**config.mk**
```make
export PLATFORM = asap7
export DESIGN_NAME = pipeline_reg_vr_flat
export DESIGN_NICKNAME = d
export VERILOG_FILES = /design/src/rtl/pipeline_reg_vr_pkg.sv /design/src/rtl/pipeline_reg_vr_if.sv /design/src/rtl/pipeline_reg_vr_entry.sv /design/src/rtl/pipeline_reg_vr.sv /design/src/flat_wrapper.sv
export SDC_FILE = /design/constraint.sdc
export NUM_CORES = 1
export LEC_CHECK = 0
export ABC_AREA = 1
export BUFFER_PORTS_ARGS = -buffer_cell BUFx2_ASAP7_75t_R
export CAP_MARGIN = 20
export CORE_UTILIZATION = 40
export CORNER = TC
export DETAILED_ROUTE_END_ITERATION = 7
export PLACE_DENSITY = 0.7
export SETUP_SLACK_MARGIN = 15.0
export SYNTH_ARGS = -nofsm -noshare
export SYNTH_HDL_FRONTEND = slang
export SYNTH_SLANG_ARGS = --single-unit
```
**constraint.sdc**
```tcl
# times in ps, capacitances in fF
create_clock -name clk -period 230 [get_ports clk]
set_input_delay 23 -clock clk [delete_from_list [all_inputs] [get_ports clk]]
set_output_delay 23 -clock clk [all_outputs]
set_load 0.5 [all_outputs]
```
**src/rtl/pipeline_reg_vr_pkg.sv**
```systemverilog
// Shared definitions for the valid/ready pipeline register: default payload
// width and the per-edge action taken by the stage controller.
package pipeline_reg_vr_pkg;

   localparam int DEFAULT_DATA_WIDTH = 32;

   // What the stage does on the next rising edge.
   typedef enum logic [2:0] {
      OP_HOLD,        // main stalled, nothing arriving: keep everything
      OP_LOAD_INPUT,  // main empty/draining: take the incoming beat into main
      OP_DRAIN_SKID,  // main empty/draining: move the skid beat into main
      OP_FILL_SKID,   // main stalled: park the incoming beat in the skid entry
      OP_EMPTY_MAIN   // main draining with nothing to replace it
   } stage_op_e;

   // Skid has priority over a new input beat to keep strict FIFO order. While
   // the skid entry is full in_ready is low, so in_xfer is never set then.
   function automatic stage_op_e next_op(input logic main_valid,
                                         input logic out_ready,
                                         input logic skid_valid,
                                         input logic in_xfer);
      stage_op_e op;
      if (!main_valid || out_ready) begin
         if (skid_valid)   op = OP_DRAIN_SKID;
         else if (in_xfer) op = OP_LOAD_INPUT;
         else              op = OP_EMPTY_MAIN;
      end else begin
         if (in_xfer)      op = OP_FILL_SKID;
         else              op = OP_HOLD;
      end
      return op;
   endfunction

endpackage

```
**src/rtl/pipeline_reg_vr_if.sv**
```systemverilog
// Streaming valid/ready bus. The producer side uses the master modport, the
// consumer side the slave modport.
interface pipeline_reg_vr_if
   import pipeline_reg_vr_pkg::*;
#(
   parameter int DATA_WIDTH = DEFAULT_DATA_WIDTH
) ();

   logic                  valid;
   logic                  ready;
   logic [DATA_WIDTH-1:0] data;

   modport master (output valid, output data, input ready);
   modport slave  (input valid, input data, output ready);

endinterface

```
**src/rtl/pipeline_reg_vr_entry.sv**
```systemverilog
// One storage slot of the pipeline register: a valid flag plus payload.
// load writes a new beat, clear drops the valid flag and keeps the payload so
// the data output holds its last value when idle.
module pipeline_reg_vr_entry
   import pipeline_reg_vr_pkg::*;
#(
   parameter int DATA_WIDTH = DEFAULT_DATA_WIDTH
) (
   input  logic                  clk,
   input  logic                  rst_n,   // asynchronous, active-high
   input  logic                  load,
   input  logic                  clear,
   input  logic [DATA_WIDTH-1:0] d,
   output logic                  valid,
   output logic [DATA_WIDTH-1:0] data
);

   // Slot register: load beats clear; payload untouched on clear.
   // NOTE: sequential state uses non-blocking (<=) so every flop samples
   // pre-edge values regardless of block evaluation order.
   always_ff @(posedge clk or posedge rst_n) begin
      if (rst_n) begin
         valid <= 1'b0;
         // NOTE: the payload is reset only because out_data=0 after reset is
         // observable behaviour; a pure datapath register would not need it.
         data  <= '0;
      end else if (load) begin
         valid <= 1'b1;
         data  <= d;
      end else if (clear) begin
         valid <= 1'b0;
      end
   end

endmodule

```
**src/rtl/pipeline_reg_vr.sv**
```systemverilog
// One-stage valid/ready pipeline register with a single skid entry. Data,
// valid and ready are all driven from flops, so the stage breaks every timing
// path between producer and consumer while sustaining one beat per cycle.
module pipeline_reg_vr
   import pipeline_reg_vr_pkg::*;
#(
   parameter int DATA_WIDTH = DEFAULT_DATA_WIDTH
) (
   input  logic              clk,
   input  logic              rst_n,   // asynchronous, active-high despite the name
   pipeline_reg_vr_if.slave  in_if,
   pipeline_reg_vr_if.master out_if
);

   logic                  main_valid;
   logic [DATA_WIDTH-1:0] main_data;
   logic                  skid_valid;
   logic [DATA_WIDTH-1:0] skid_data;

   logic                  in_xfer;
   stage_op_e             op;
   logic                  main_load;
   logic                  main_clear;
   logic [DATA_WIDTH-1:0] main_d;
   logic                  skid_load;
   logic                  skid_clear;

   // in_ready comes straight from the skid flop, so out_ready never reaches it
   // combinationally.
   assign in_if.ready  = !skid_valid;
   assign in_xfer      = in_if.valid && !skid_valid;

   assign out_if.valid = main_valid;
   assign out_if.data  = main_data;

   // Next-edge control: translate the chosen action into slot load/clear strobes.
   // NOTE: every output gets a default before the case so no path leaves a
   // signal unassigned, which would infer a latch.
   always_comb begin
      main_load  = 1'b0;
      main_clear = 1'b0;
      main_d     = in_if.data;
      skid_load  = 1'b0;
      skid_clear = 1'b0;
      op         = next_op(main_valid, out_if.ready, skid_valid, in_xfer);
      case (op)
         OP_LOAD_INPUT: begin
            main_load = 1'b1;
         end
         OP_DRAIN_SKID: begin
            main_load  = 1'b1;
            main_d     = skid_data;
            skid_clear = 1'b1;
         end
         OP_FILL_SKID: begin
            skid_load = 1'b1;
         end
         OP_EMPTY_MAIN: begin
            main_clear = 1'b1;
         end
         default: ;
      endcase
   end

   pipeline_reg_vr_entry #(.DATA_WIDTH(DATA_WIDTH)) u_main (
      .clk   (clk),
      .rst_n (rst_n),
      .load  (main_load),
      .clear (main_clear),
      .d     (main_d),
      .valid (main_valid),
      .data  (main_data)
   );

   pipeline_reg_vr_entry #(.DATA_WIDTH(DATA_WIDTH)) u_skid (
      .clk   (clk),
      .rst_n (rst_n),
      .load  (skid_load),
      .clear (skid_clear),
      .d     (in_if.data),
      .valid (skid_valid),
      .data  (skid_data)
   );

endmodule

```
**src/flat_wrapper.sv**
```systemverilog
// flat-port wrapper written by rule: the top's interface ports become plain ports
module pipeline_reg_vr_flat import pipeline_reg_vr_pkg::*;
#(
   parameter int DATA_WIDTH = DEFAULT_DATA_WIDTH
)
  (clk, rst_n, in_if_valid, in_if_data, in_if_ready, out_if_valid, out_if_data, out_if_ready);
  pipeline_reg_vr_if #(.DATA_WIDTH(DATA_WIDTH)) in_if_i ();
  pipeline_reg_vr_if #(.DATA_WIDTH(DATA_WIDTH)) out_if_i ();
  input  logic clk;
  input  logic rst_n;
  input wire logic [$bits(in_if_i.valid)-1:0] in_if_valid;
  input wire logic [$bits(in_if_i.data)-1:0] in_if_data;
  output wire logic [$bits(in_if_i.ready)-1:0] in_if_ready;
  output wire logic [$bits(out_if_i.valid)-1:0] out_if_valid;
  output wire logic [$bits(out_if_i.data)-1:0] out_if_data;
  input wire logic [$bits(out_if_i.ready)-1:0] out_if_ready;
  assign in_if_i.valid = in_if_valid;
  assign in_if_i.data = in_if_data;
  assign in_if_ready = in_if_i.ready;
  assign out_if_valid = out_if_i.valid;
  assign out_if_data = out_if_i.data;
  assign out_if_i.ready = out_if_ready;
  pipeline_reg_vr #(.DATA_WIDTH(DATA_WIDTH)) u_core (.clk(clk), .rst_n(rst_n), .in_if(in_if_i), .out_if(out_if_i));
endmodule
```
==> results of run 1 <==
flip-flops by register name, summed over array words and instances (netlist names):
| register | count |
|---|---|
| u_core.u_skid.valid | 1 |
| u_core.u_main.data | 32 |
| u_core.u_skid.data | 32 |
| u_core.u_main.valid | 1 |
what timing repair did:
action	in CTS	in global routing
resized for setup	11	14
setup endpoints to repair	41	59
pin swaps	1	1
hold buffers	62	1
setup buffers	2	9
gates cloned	1	2
hold endpoints to repair	98	1
synth_stat cells:
library cell	instances	share of area, %
NOR2x1	33	4.8
BUFx4f	3	0.59
NAND3x1	32	8.6
TIEHIx1	1	0.073
NAND2x2	1	0.24
AND2x2	2	0.29
DFFASRHQNx1	66	42
INVx2	1	0.098
BUFx3	15	2.2
BUFx2	8	0.98
INVx3	1	0.12
NAND2x1	97	14
OAI21x1	65	13
INVx1	100	7.3
BUFx6f	3	0.73
AO21x1	32	4.7
AND2x4	1	0.24
through the flow:
stage	util [%]	hold slack, ps	setup slack (ps)	total power [mW]	instances
global placement	48.13	49.69	8.190	0.7601	670
finish	54.38	1.311	10.82	1.069	763
detailed placement	48.13	49.73	3.964	0.7644	670
floorplan	-	28.84	16.19	0.6846	526
global route	54.38	0.6100	6.368	1.111	763
CTS	53.16	0.01854	10.61	1.063	751
cells by family (layout without fill, tap and decap cells):
group           count (synthesis)  count (layout)  synth area share [%]
buf+inv                       131             278                 12.06
compound gates                 97              97                 17.42
simple gates                  166             168                 28.47
other cells                     1              66               0.07339
flops                          66              66                 41.98
final timing paths:
| path | slack, ps | cells past startpoint | to |
|---|---|---|---|
| setup / recovery | 11 | 4 | u_core.u_skid.data[24]$_DFFE_PP0P_ |
| hold / removal | 1 | 4 | u_core.u_skid.data[18]$_DFFE_PP0P_ |
| setup reg to reg | 11 | 4 | u_core.u_skid.data[24]$_DFFE_PP0P_ |
| hold reg to reg | 65 | 3 | u_core.u_main.data[22]$_DFFE_PP0P_ |
| max in group asynchronous | 193 | 4 | u_core.u_skid.data[2]$_DFFE_PP0P_ |
| min in group asynchronous | 2 | 4 | u_core.u_main.data[12]$_DFFE_PP0P_ |
routing by layer:
layer | up-vias | GRT usage, % | part of all wire, %
M1 | 1737 | - | -
M2 | 2311 | 16.29 | 36
M4 | 48 | 2.486 | 10
M6 | 0 | 0 | 0
M5 | 0 | 2.196 | 3.1
M3 | 235 | 15.64 | 50
M7 | - | 0 | 0
final cells by class:
| cell class | instances | area (µm²) |
|---|---|---|
| sequential | 66 | 25.02 |
| clock buffer | 14 | 1.881 |
| tap | 88 | 2.566 |
| clock inverter | 2 | 0.1604 |
| timing repair buffer | 160 | 13.63 |
| fill | 764 | 65.84 |
| multi-input combinational | 265 | 27.82 |
| tie | 66 | 2.887 |
| inverter | 102 | 4.534 |
layout by cell type (no fill, tap or decap):
master / n
INVx3: 1
NOR2x2: 1
NAND2x1: 97
BUFx4: 9
BUFx3: 11
NOR2x1: 32
AO21x1: 32
INVx2: 2
AND2x6: 2
INVx1: 99
NAND2x2: 1
BUFx5: 1
INVx4: 2
BUFx6f: 9
NAND3x1: 32
BUFx8: 2
BUFx10: 5
TIEHIx1: 66
BUFx2: 131
BUFx4f: 2
OAI21x1: 65
BUFx12f: 4
AND2x4: 2
DFFASRHQNx1: 66
AND2x2: 1
tightest hold or removal path: stages:
cell and delay, ps:
BUFx2 15, BUFx2 19, NAND2x1 12, NAND2x1 9
report_power, final:
group | internal [mW] | switching, mW | leakage, nW
combinational | 0.167 | 0.214 | 37.3
sequential | 0.378 | 0.0309 | 11.5
clock | 0.157 | 0.122 | 2.65
total | 0.702 | 0.367 | 51.4
==> metrics, run 1 <==
number of core rows 44; die footprint 201.8 µm²; Worst Setup SP u_core.u_main.valid$_DFFE_PP0P_; Synth cell types 17; dpl hpwl 796.9 µm; io pins 70; via count 4331; status completed; Starting Density 41.29%; Worst-path clk slew 21 ps; # port buffers 69; drt total wl 1188 µm; wire length on M4 124 µm; gr ovfl total 0; largest net degree at the start of global routing 67; CTS H-tree depth 3; final worst-path cycle share 95.29%; Pleak 51.42 nW; CP Capture Type flop; final instance area 78.50 µm²; synthesized area per cell 0.1293 µm²; VDD IR max 0.003891 V; die height 14.21 µm; 1st-pass router iterations 3; fmax 4563 MHz; RSZ-0062 raised after global routing true; CTS Buffer Depth 2; Ant. Diodes 0; DR WL/cell 1.557 µm; max incr delay on CP 75 ps; max-slew violations 0; cell chain of the critical path NOR2x2, BUFx10, AO21x1, NAND2x1; sequential share of the synthesized area 41.98%; Max Cap Violations 0; crit-path max FO 40; vias in the first global route 4250; antenna viol nets, final 0; Min-Delay Path Class in2reg; DP Area 69.47 µm²; CTS root buffer BUFx4; crit path DAT 264 ps; cell area power density 13620 nW/µm²; CORE AREA 144.3 µm²; family with the most delay on the worst path flip-flops; CP Buf/Inv Count 1; # DRC 0; CTS sink count 66; crit path kind reg2reg; Synthesis Warnings 1; drt via density 5.676; post-synthesis cell area 59.60 µm²; number of buffers created by CTS 9; worst reg2reg startpoint u_core.u_main.valid$_DFFE_PP0P_; Layout area overhead 31.70%; wire length on M3 595 µm; Placer Congestion 0.5370; Fin Setup TNS 0 ps; WL M2 429 µm; Worst Setup Start Kind flop; relative slew slack 72.50%; first-pass GRT wire length 1939 µm; 1st-iter DRT viols 69; Clock Skew 3.348 ps; crit path time final 219.2 ps; Final Hold Fails 0; CTS tree built; register bit total from synthesis 66; global-route usage over all layers 7.528%; final net count 706; fraction of layout cells with a size suffix above 1 27.56%; Worst path slowest cell DFFASRHQNx1; synthesized instance count 461; # setup viols final 0; Hold Startpoint in_if_data[18]; Clk Latency, worst-skew pair 61 ps; Worst-Margin Slew 87.99 ps; chip width 14.21 µm; Worst Path Required 274 ps
(Power assumes the default switching activity.)
==> run 2: changes to the inputs <==
- BUFFER_PORTS_ARGS: -buffer_cell BUFx2_ASAP7_75t_R -> unset
- DONT_BUFFER_PORTS: unset -> 1
- PLACE_DENSITY: 0.7 -> 0.66
==> run 2 against run 1 <==
Against the previous run: core utilization fell by 2.2 points; register-to-register slack better by 6 ps; clock skew down 0.15 ps; fmax rose by 2.9%; cell count down 4.7%; sequential power about the same.
==> metrics, run 2 (synthesis results as in run 1) <==
status completed; number of core rows 44 (unchanged); CTS tree built; die footprint 201.8 µm² (unchanged); fin util 52.23% (-2.2 points); die height 14.21 µm (unchanged); fraction of layout cells with a size suffix above 1 23.79% (-3.8 points); Placer Congestion 0.5317 (-0.99%); 1st-pass router iterations 3 (unchanged); max incr delay on CP 64 ps (-11 ps); DR WL/cell 1.649 µm (+5.9%); vias in the first global route 4202 (-1.1%); commonest non-fill, non-tap cell in the layout BUFx2; antenna viol nets, final 0 (unchanged); relative slew slack 70.87% (-1.6 points); dpl hpwl 799 µm (+0.26%); # port buffers 0 (-100%); first-pass GRT wire length 1975 µm (+1.9%); Ant. Diodes 0 (unchanged); crit-path max FO 9 (-78%); Min-Delay Path Class in2async; drt via density 5.857 (+3.2%); Max Cap Violations 0 (unchanged); VDD IR max 0.003594 V (-7.6%); Worst-path clk slew 22 ps (about the same); final net count 670 (-5.1%); Non-Filler Instances 727 (-4.7%); CP Buf/Inv Count 2 (+1); CTS H-tree depth 3 (unchanged); io pins 70 (unchanged); Placement Setup Slack 14.29 ps (+10.32 ps); max-slew violations 0 (unchanged); total power 1.021 mW (-4.5%); 1st-iter DRT viols 64 (-7.2%); Worst path slowest cell DFFASRHQNx1; global-route usage over all layers 7.746% (+0.22 points); placed cell count 607 (-9.4%); # setup viols final 0 (unchanged); Worst-Margin Slew 93.21 ps (+5.225 ps); crit path time final 213.1 ps (-6.103 ps); CTS root buffer BUFx4; chip width 14.21 µm (unchanged); fillers 730 (-4.5%); Layout area overhead 26.49%; WHS 1.369 ps (+0.05738 ps); cell chain of the critical path BUFx3, NOR2x2, AND2x6, BUFx6f, NAND2x1, NAND2x1; Starting Density 41.29% (unchanged); Clk Latency, worst-skew pair 62 ps (about the same); CTS sink count 66 (unchanged); final instance area 75.39 µm² (-4.0%); Worst Path Required 274 ps (about the same); Final WS setup 16.93 ps (+6.103 ps); Crit path top cell by count NAND2x1; CORE AREA 144.3 µm² (unchanged); RSZ-0062 raised after global routing true; drt total wl 1199 µm (+0.93%); fmax 4693 MHz (+2.9%); via count 4258 (-1.7%); # DRC 0 (unchanged); CP Capture Type flop; Fin Setup TNS 0 ps (unchanged); largest registers u_core.u_main.data x32, u_core.u_skid.data x32; most frequent cells in the layout BUFx2 (102), INVx1 (99), NAND2x1 (97), DFFASRHQNx1 (66), TIEHIx1 (66); DP Area 65.26 µm² (-6.1%); Pleak 48.41 nW (-5.9%); CTS Buffer Depth 2 (unchanged); crit path kind reg2reg; number of buffers created by CTS 9 (unchanged); crit path DAT 257 ps (-6 ps); cell area power density 13550 nW/µm² (-0.53%); family with the most delay on the worst path simple AND/OR/NAND/NOR gates; final worst-path cycle share 92.64% (-2.7 points); gr ovfl total 0 (unchanged); largest net degree at the start of global routing 53 (-21%); Clock Skew 3.195 ps (-0.1536 ps); Worst Setup Start Kind flop; Final Hold Fails 0 (unchanged)
## run 2: cell types whose count changed in the layout (fill, tap and decap cells not counted), sizes merged
cell / before / now
INV: 104 / 102
BUF: 174 / 142
AND2: 5 / 3
## run 2: worst register-to-register path, delay by kind of cell, from the launching register on
family / cells / stage delay (ps)
flip-flops: 1 / 64
AND/OR/NAND/NOR: 4 / 78
buffers and inverters: 2 / 54
## run 2: cell type report
type | instances | area [µm²] | share of cell area, %
timing repair buffer | 126 | 10.92 | 14.48
clock buffer | 16 | 1.925 | 2.553
tie | 66 | 2.887 | 3.829
inverter | 102 | 4.520 | 5.995
sequential | 66 | 25.02 | 33.19
tap | 88 | 2.566 | 3.404
multi-input combinational | 263 | 27.56 | 36.55
## run 2: routing by layer
metal / wire [µm] / GRT usage [%] / vias up
M7: 0 / 0 / -
M6: 0 / 0 / 0
M5: 49 / 2.970 / 0
M4: 129 / 3.268 / 53
M3: 602 / 15.86 / 222
M2: 417 / 15.76 / 2320
M1: - / - / 1663
## run 2: where the power goes
part | internal [mW] | switching [mW] | total (mW)
sequential | 0.378 | 0.0301 | 0.408
combinational | 0.137 | 0.206 | 0.343
clock | 0.151 | 0.119 | 0.270
## run 2: final timing paths
check | slack [ps] | from | to | depth (start not counted)
hold / removal | 1 | rst_n | u_core.u_skid.data[10]$_DFFE_PP0P_ | 4
hold reg to reg | 66 | u_core.u_main.data[13]$_DFFE_PP0P_ | u_core.u_main.data[13]$_DFFE_PP0P_ | 3
min in group clk | 7 | out_if_ready | u_core.u_main.valid$_DFFE_PP0P_ | 4
setup reg to reg | 17 | u_core.u_main.valid$_DFFE_PP0P_ | u_core.u_skid.data[22]$_DFFE_PP0P_ | 6
max in group asynchronous | 187 | rst_n | u_core.u_main.data[24]$_DFFE_PP0P_ | 4
setup / recovery | 17 | u_core.u_main.valid$_DFFE_PP0P_ | u_core.u_skid.data[22]$_DFFE_PP0P_ | 6
## run 2: repair_timing
item                       in CTS  in global routing
setup buffers                   0                  3
setup endpoints to repair       1                 54
hold buffers                   99                  0
gates resized for setup         1                 13
hold endpoints to repair       85                  0
cloned                          0                  2
pin swaps                       0                  1
==> run 3: changes to the inputs <==
- ABC_AREA: 1 -> unset
- SLEW_MARGIN: unset -> 25
==> run 3 against run 2 <==
Against the previous run: the run now ends with negative setup slack unresolved; largest power group unchanged; critical path type unchanged; fmax down 8.1%; first-iteration DRC count shrank 20%; setup slack worse by 19 ps; sequential share of layout area grew 5.8 points; register-to-register slack got worse by 19 ps; area after synthesis fell by 20%.
==> metrics, run 3 <==
Clk Latency, worst-skew pair 61 ps (about the same); # port buffers 0 (unchanged); io pins 70 (unchanged); cell with the most instances after synthesis OA21x2; CTS root buffer BUFx4; DP Area 51.64 µm² (-21%); dpl hpwl 553.8 µm (-31%); via count 3391 (-20%); Min-Delay Path Class in2reg; Synthesis Warnings 1 (unchanged); ys flop type DFFASRHQNx1; crit path time final 231.8 ps (+18.77 ps); register bit total from synthesis 66 (unchanged); final instance area 64.20 µm² (-15%); number of buffers created by CTS 9 (unchanged); Worst Path Required 274 ps (about the same); fraction of layout cells with a size suffix above 1 52.28% (+28 points); ranking of synthesized cells by area DFFASRHQNx1 (52%), OA21x2 (21%), NAND2x1 (18%), INVx1 (3.1%), BUFx12f (1.6%); top post-synthesis cells by count OA21x2 (97), NAND2x1 (96), DFFASRHQNx1 (66), INVx1 (34), BUFx2 (8); VDD IR max 0.007059 V (+96%); final worst-path cycle share 100.8% (+8.2 points); synthesized area per cell 0.1493 µm² (+15%); status finished with violations; cell taking the most area after synthesis DFFASRHQNx1; crit-path max FO 7 (-2); wire length on M3 468 µm (-22%); Worst-path clk slew 22 ps (about the same); Sw Ratio 30.42% (-4.3 points); P_int 0.6985 mW (+4.9%); synthesized instance count 321 (-30%); CORE AREA 117.8 µm² (-18%); Clock Skew 3.534 ps (+0.3397 ps); Placer Congestion 0.5162 (-2.9%); fillers 554 (-24%); Pleak 45.64 nW (-5.7%); first-pass GRT wire length 1540 µm (-22%); area share of the largest cell type after synthesis 52.21% (+10 points); commonest non-fill, non-tap cell in the layout BUFx2; fmax 4313 MHz (-8.1%); CP Capture Type flop; die height 12.95 µm (-8.9%); drt total wl 963 µm (-20%); Fin Setup TNS -8.345 ps (-8.345 ps); CTS sink count 66 (unchanged); largest net degree at the start of global routing 67 (+26%); drt via density 5.797 (-1.0%); Layout area overhead 33.95%; number of core rows 40 (-9.1%); most frequent cells in the layout BUFx2 (101), OA21x2 (97), NAND2x1 (73), DFFASRHQNx1 (66), TIEHIx1 (66); Starting Density 40.68% (-0.61 points); Synth cell types 15 (-2); Ant. Diodes 0 (unchanged); cell area power density 15640 nW/µm² (+15%); Max Cap Violations 0 (unchanged); antenna viol nets, final 0 (unchanged); die footprint 167.6 µm² (-17%); Logic pwr share 27.7% (-5.8 points); DR top layer M5; WL M2 372 µm (-11%); Post-synth ARST share 100.0% (unchanged); relative slew slack 64.19% (-6.7 points); multi-input logic area 20.02 µm² (-27%); Flop pwr share 46.2% (+6.2 points); sequential share of the synthesized area 52.21% (+10 points); Psw 0.3055 mW (-14%); RSZ-0062 raised after global routing true; gr ovfl total 0 (unchanged); Worst Setup Start Kind flop; # DRC 0 (unchanged); share of total power in the clock network 26.1% (-0.4 points); CTS H-tree depth 3 (unchanged); Final Hold Fails 0 (unchanged); Worst-Margin Slew 114.6 ps (+21.38 ps); # setup viols final 7 (+7); 1st-iter DRT viols 51 (-20%); vias in the first global route 3236 (-23%); Final WS setup -1.847 ps (-18.77 ps); crit path DAT 276 ps (+19 ps); global-route usage over all layers 7.172% (-0.57 points); CTS Buffer Depth 2 (unchanged); largest registers u_core.u_main.data x32, u_core.u_skid.data x32; chip width 12.95 µm (-8.9%); final net count 536 (-20%); post-synthesis cell area 47.92 µm² (-20%); crit path kind reg2reg; DR WL/cell 1.646 µm (-0.19%); wire length on M4 86 µm (-33%); failing checks negative setup slack; CTS tree built; sequential cell area 25.02 µm² (unchanged); max-slew violations 0 (unchanged); 1st-pass router iterations 3 (unchanged)
==> run 3: cell count changes in the layout (fill, tap and decap cells not counted), sizes merged <==
| cell | change |
|---|---|
| OA21 | +97 |
| INV | -63 |
| AO21 | -31 |
| OR4 | +1 |
| NAND3 | -32 |
| AND2 | -3 |
| OR3 | +1 |
| NOR2 | -32 |
| OAI21 | -65 |
| NAND2 | -2 |
| BUF | -5 |
==> run 3: power groups by stage <==
stage               registers, mW  logic (mW)  clock network [mW]
floorplan                   0.458       0.210                   0
global placement            0.463       0.216                   0
detailed placement          0.464       0.219                   0
CTS                         0.457       0.267               0.266
global route                0.468       0.295               0.276
finish                      0.464       0.278               0.262
==> run 3: worst paths after layout <==
path                                              startpoint                                 end  slack, ps  cells after the start
max in group asynchronous                              rst_n  u_core.u_skid.data[28]$_DFFE_PP0P_        186                      4
min                                           in_if_data[10]  u_core.u_skid.data[10]$_DFFE_PP0P_          4                      3
min reg2reg                u_core.u_main.data[0]$_DFFE_PP0P_   u_core.u_main.data[0]$_DFFE_PP0P_         70                      2
min in group asynchronous                              rst_n   u_core.u_main.data[7]$_DFFE_PP0P_          7                      4
max reg2reg                  u_core.u_skid.valid$_DFFE_PP0P_  u_core.u_skid.data[13]$_DFFE_PP0P_         -2                      6
max                          u_core.u_skid.valid$_DFFE_PP0P_  u_core.u_skid.data[13]$_DFFE_PP0P_         -2                      6
==> run 3: kinds of logic after synthesis <==
family / Yosys count / synth area share (%)
buffers and inverters: 57 / 8.762
AOI/OAI and AO/OA: 98 / 20.84
DFF: 66 / 52.21
and+or+nand+nor: 99 / 18.10
other: 1 / 0.09127
==> run 3: metrics by stage <==
stage          power (mW)  util [%]  hold WS, ps  worst slack (ps)  std cells
3_5_place_dp       0.6823     43.84        33.95             1.346        455
5_1_grt             1.039     54.49       0.9602            -7.331        585
6_report            1.004     54.49        4.091            -1.847        585
2_1_floorplan      0.6689         -        33.50             17.18        386
3_3_place_gp       0.6787     43.84        33.77             4.970        455
4_1_cts            0.9903     52.88      0.07686             4.043        574
==> run 3: final cells by class <==
class | instances | share of cell area, %
inverters | 36 | 2.521
repair buffers | 124 | 16.26
clock buffers | 13 | 2.566
tie cells | 66 | 4.497
multi-input cells | 197 | 31.18
well taps | 80 | 3.634
flip-flops and latches | 66 | 38.97
clock inverters | 3 | 0.3634
==> run 3: critical path: stages, from the launching register on <==
cell and delay (ps):
DFFASRHQNx1 66, INVx2 16, OR4x1 44, BUFx3 29
BUFx12f 23, NAND2x1 12, OA21x2 23
==> run 3: metal layers <==
metal  track usage (%)  vias to the layer above
M7                   0                        -
M6                   0                        0
M5               2.669                        0
M4               2.872                       43
M3               13.75                      147
M2               16.15                     1900
M1                   -                     1301
==> run 3: timing repair <==
| item | CTS | global route |
|---|---|---|
| gates cloned | 3 | 2 |
| setup endpoints to repair | 64 | 64 |
| pin swaps | 2 | 2 |
| hold buffers | 94 | 7 |
| setup buffers | 6 | 3 |
| resized for setup | 24 | 25 |
| endpoints found under the hold margin | 132 | 7 |
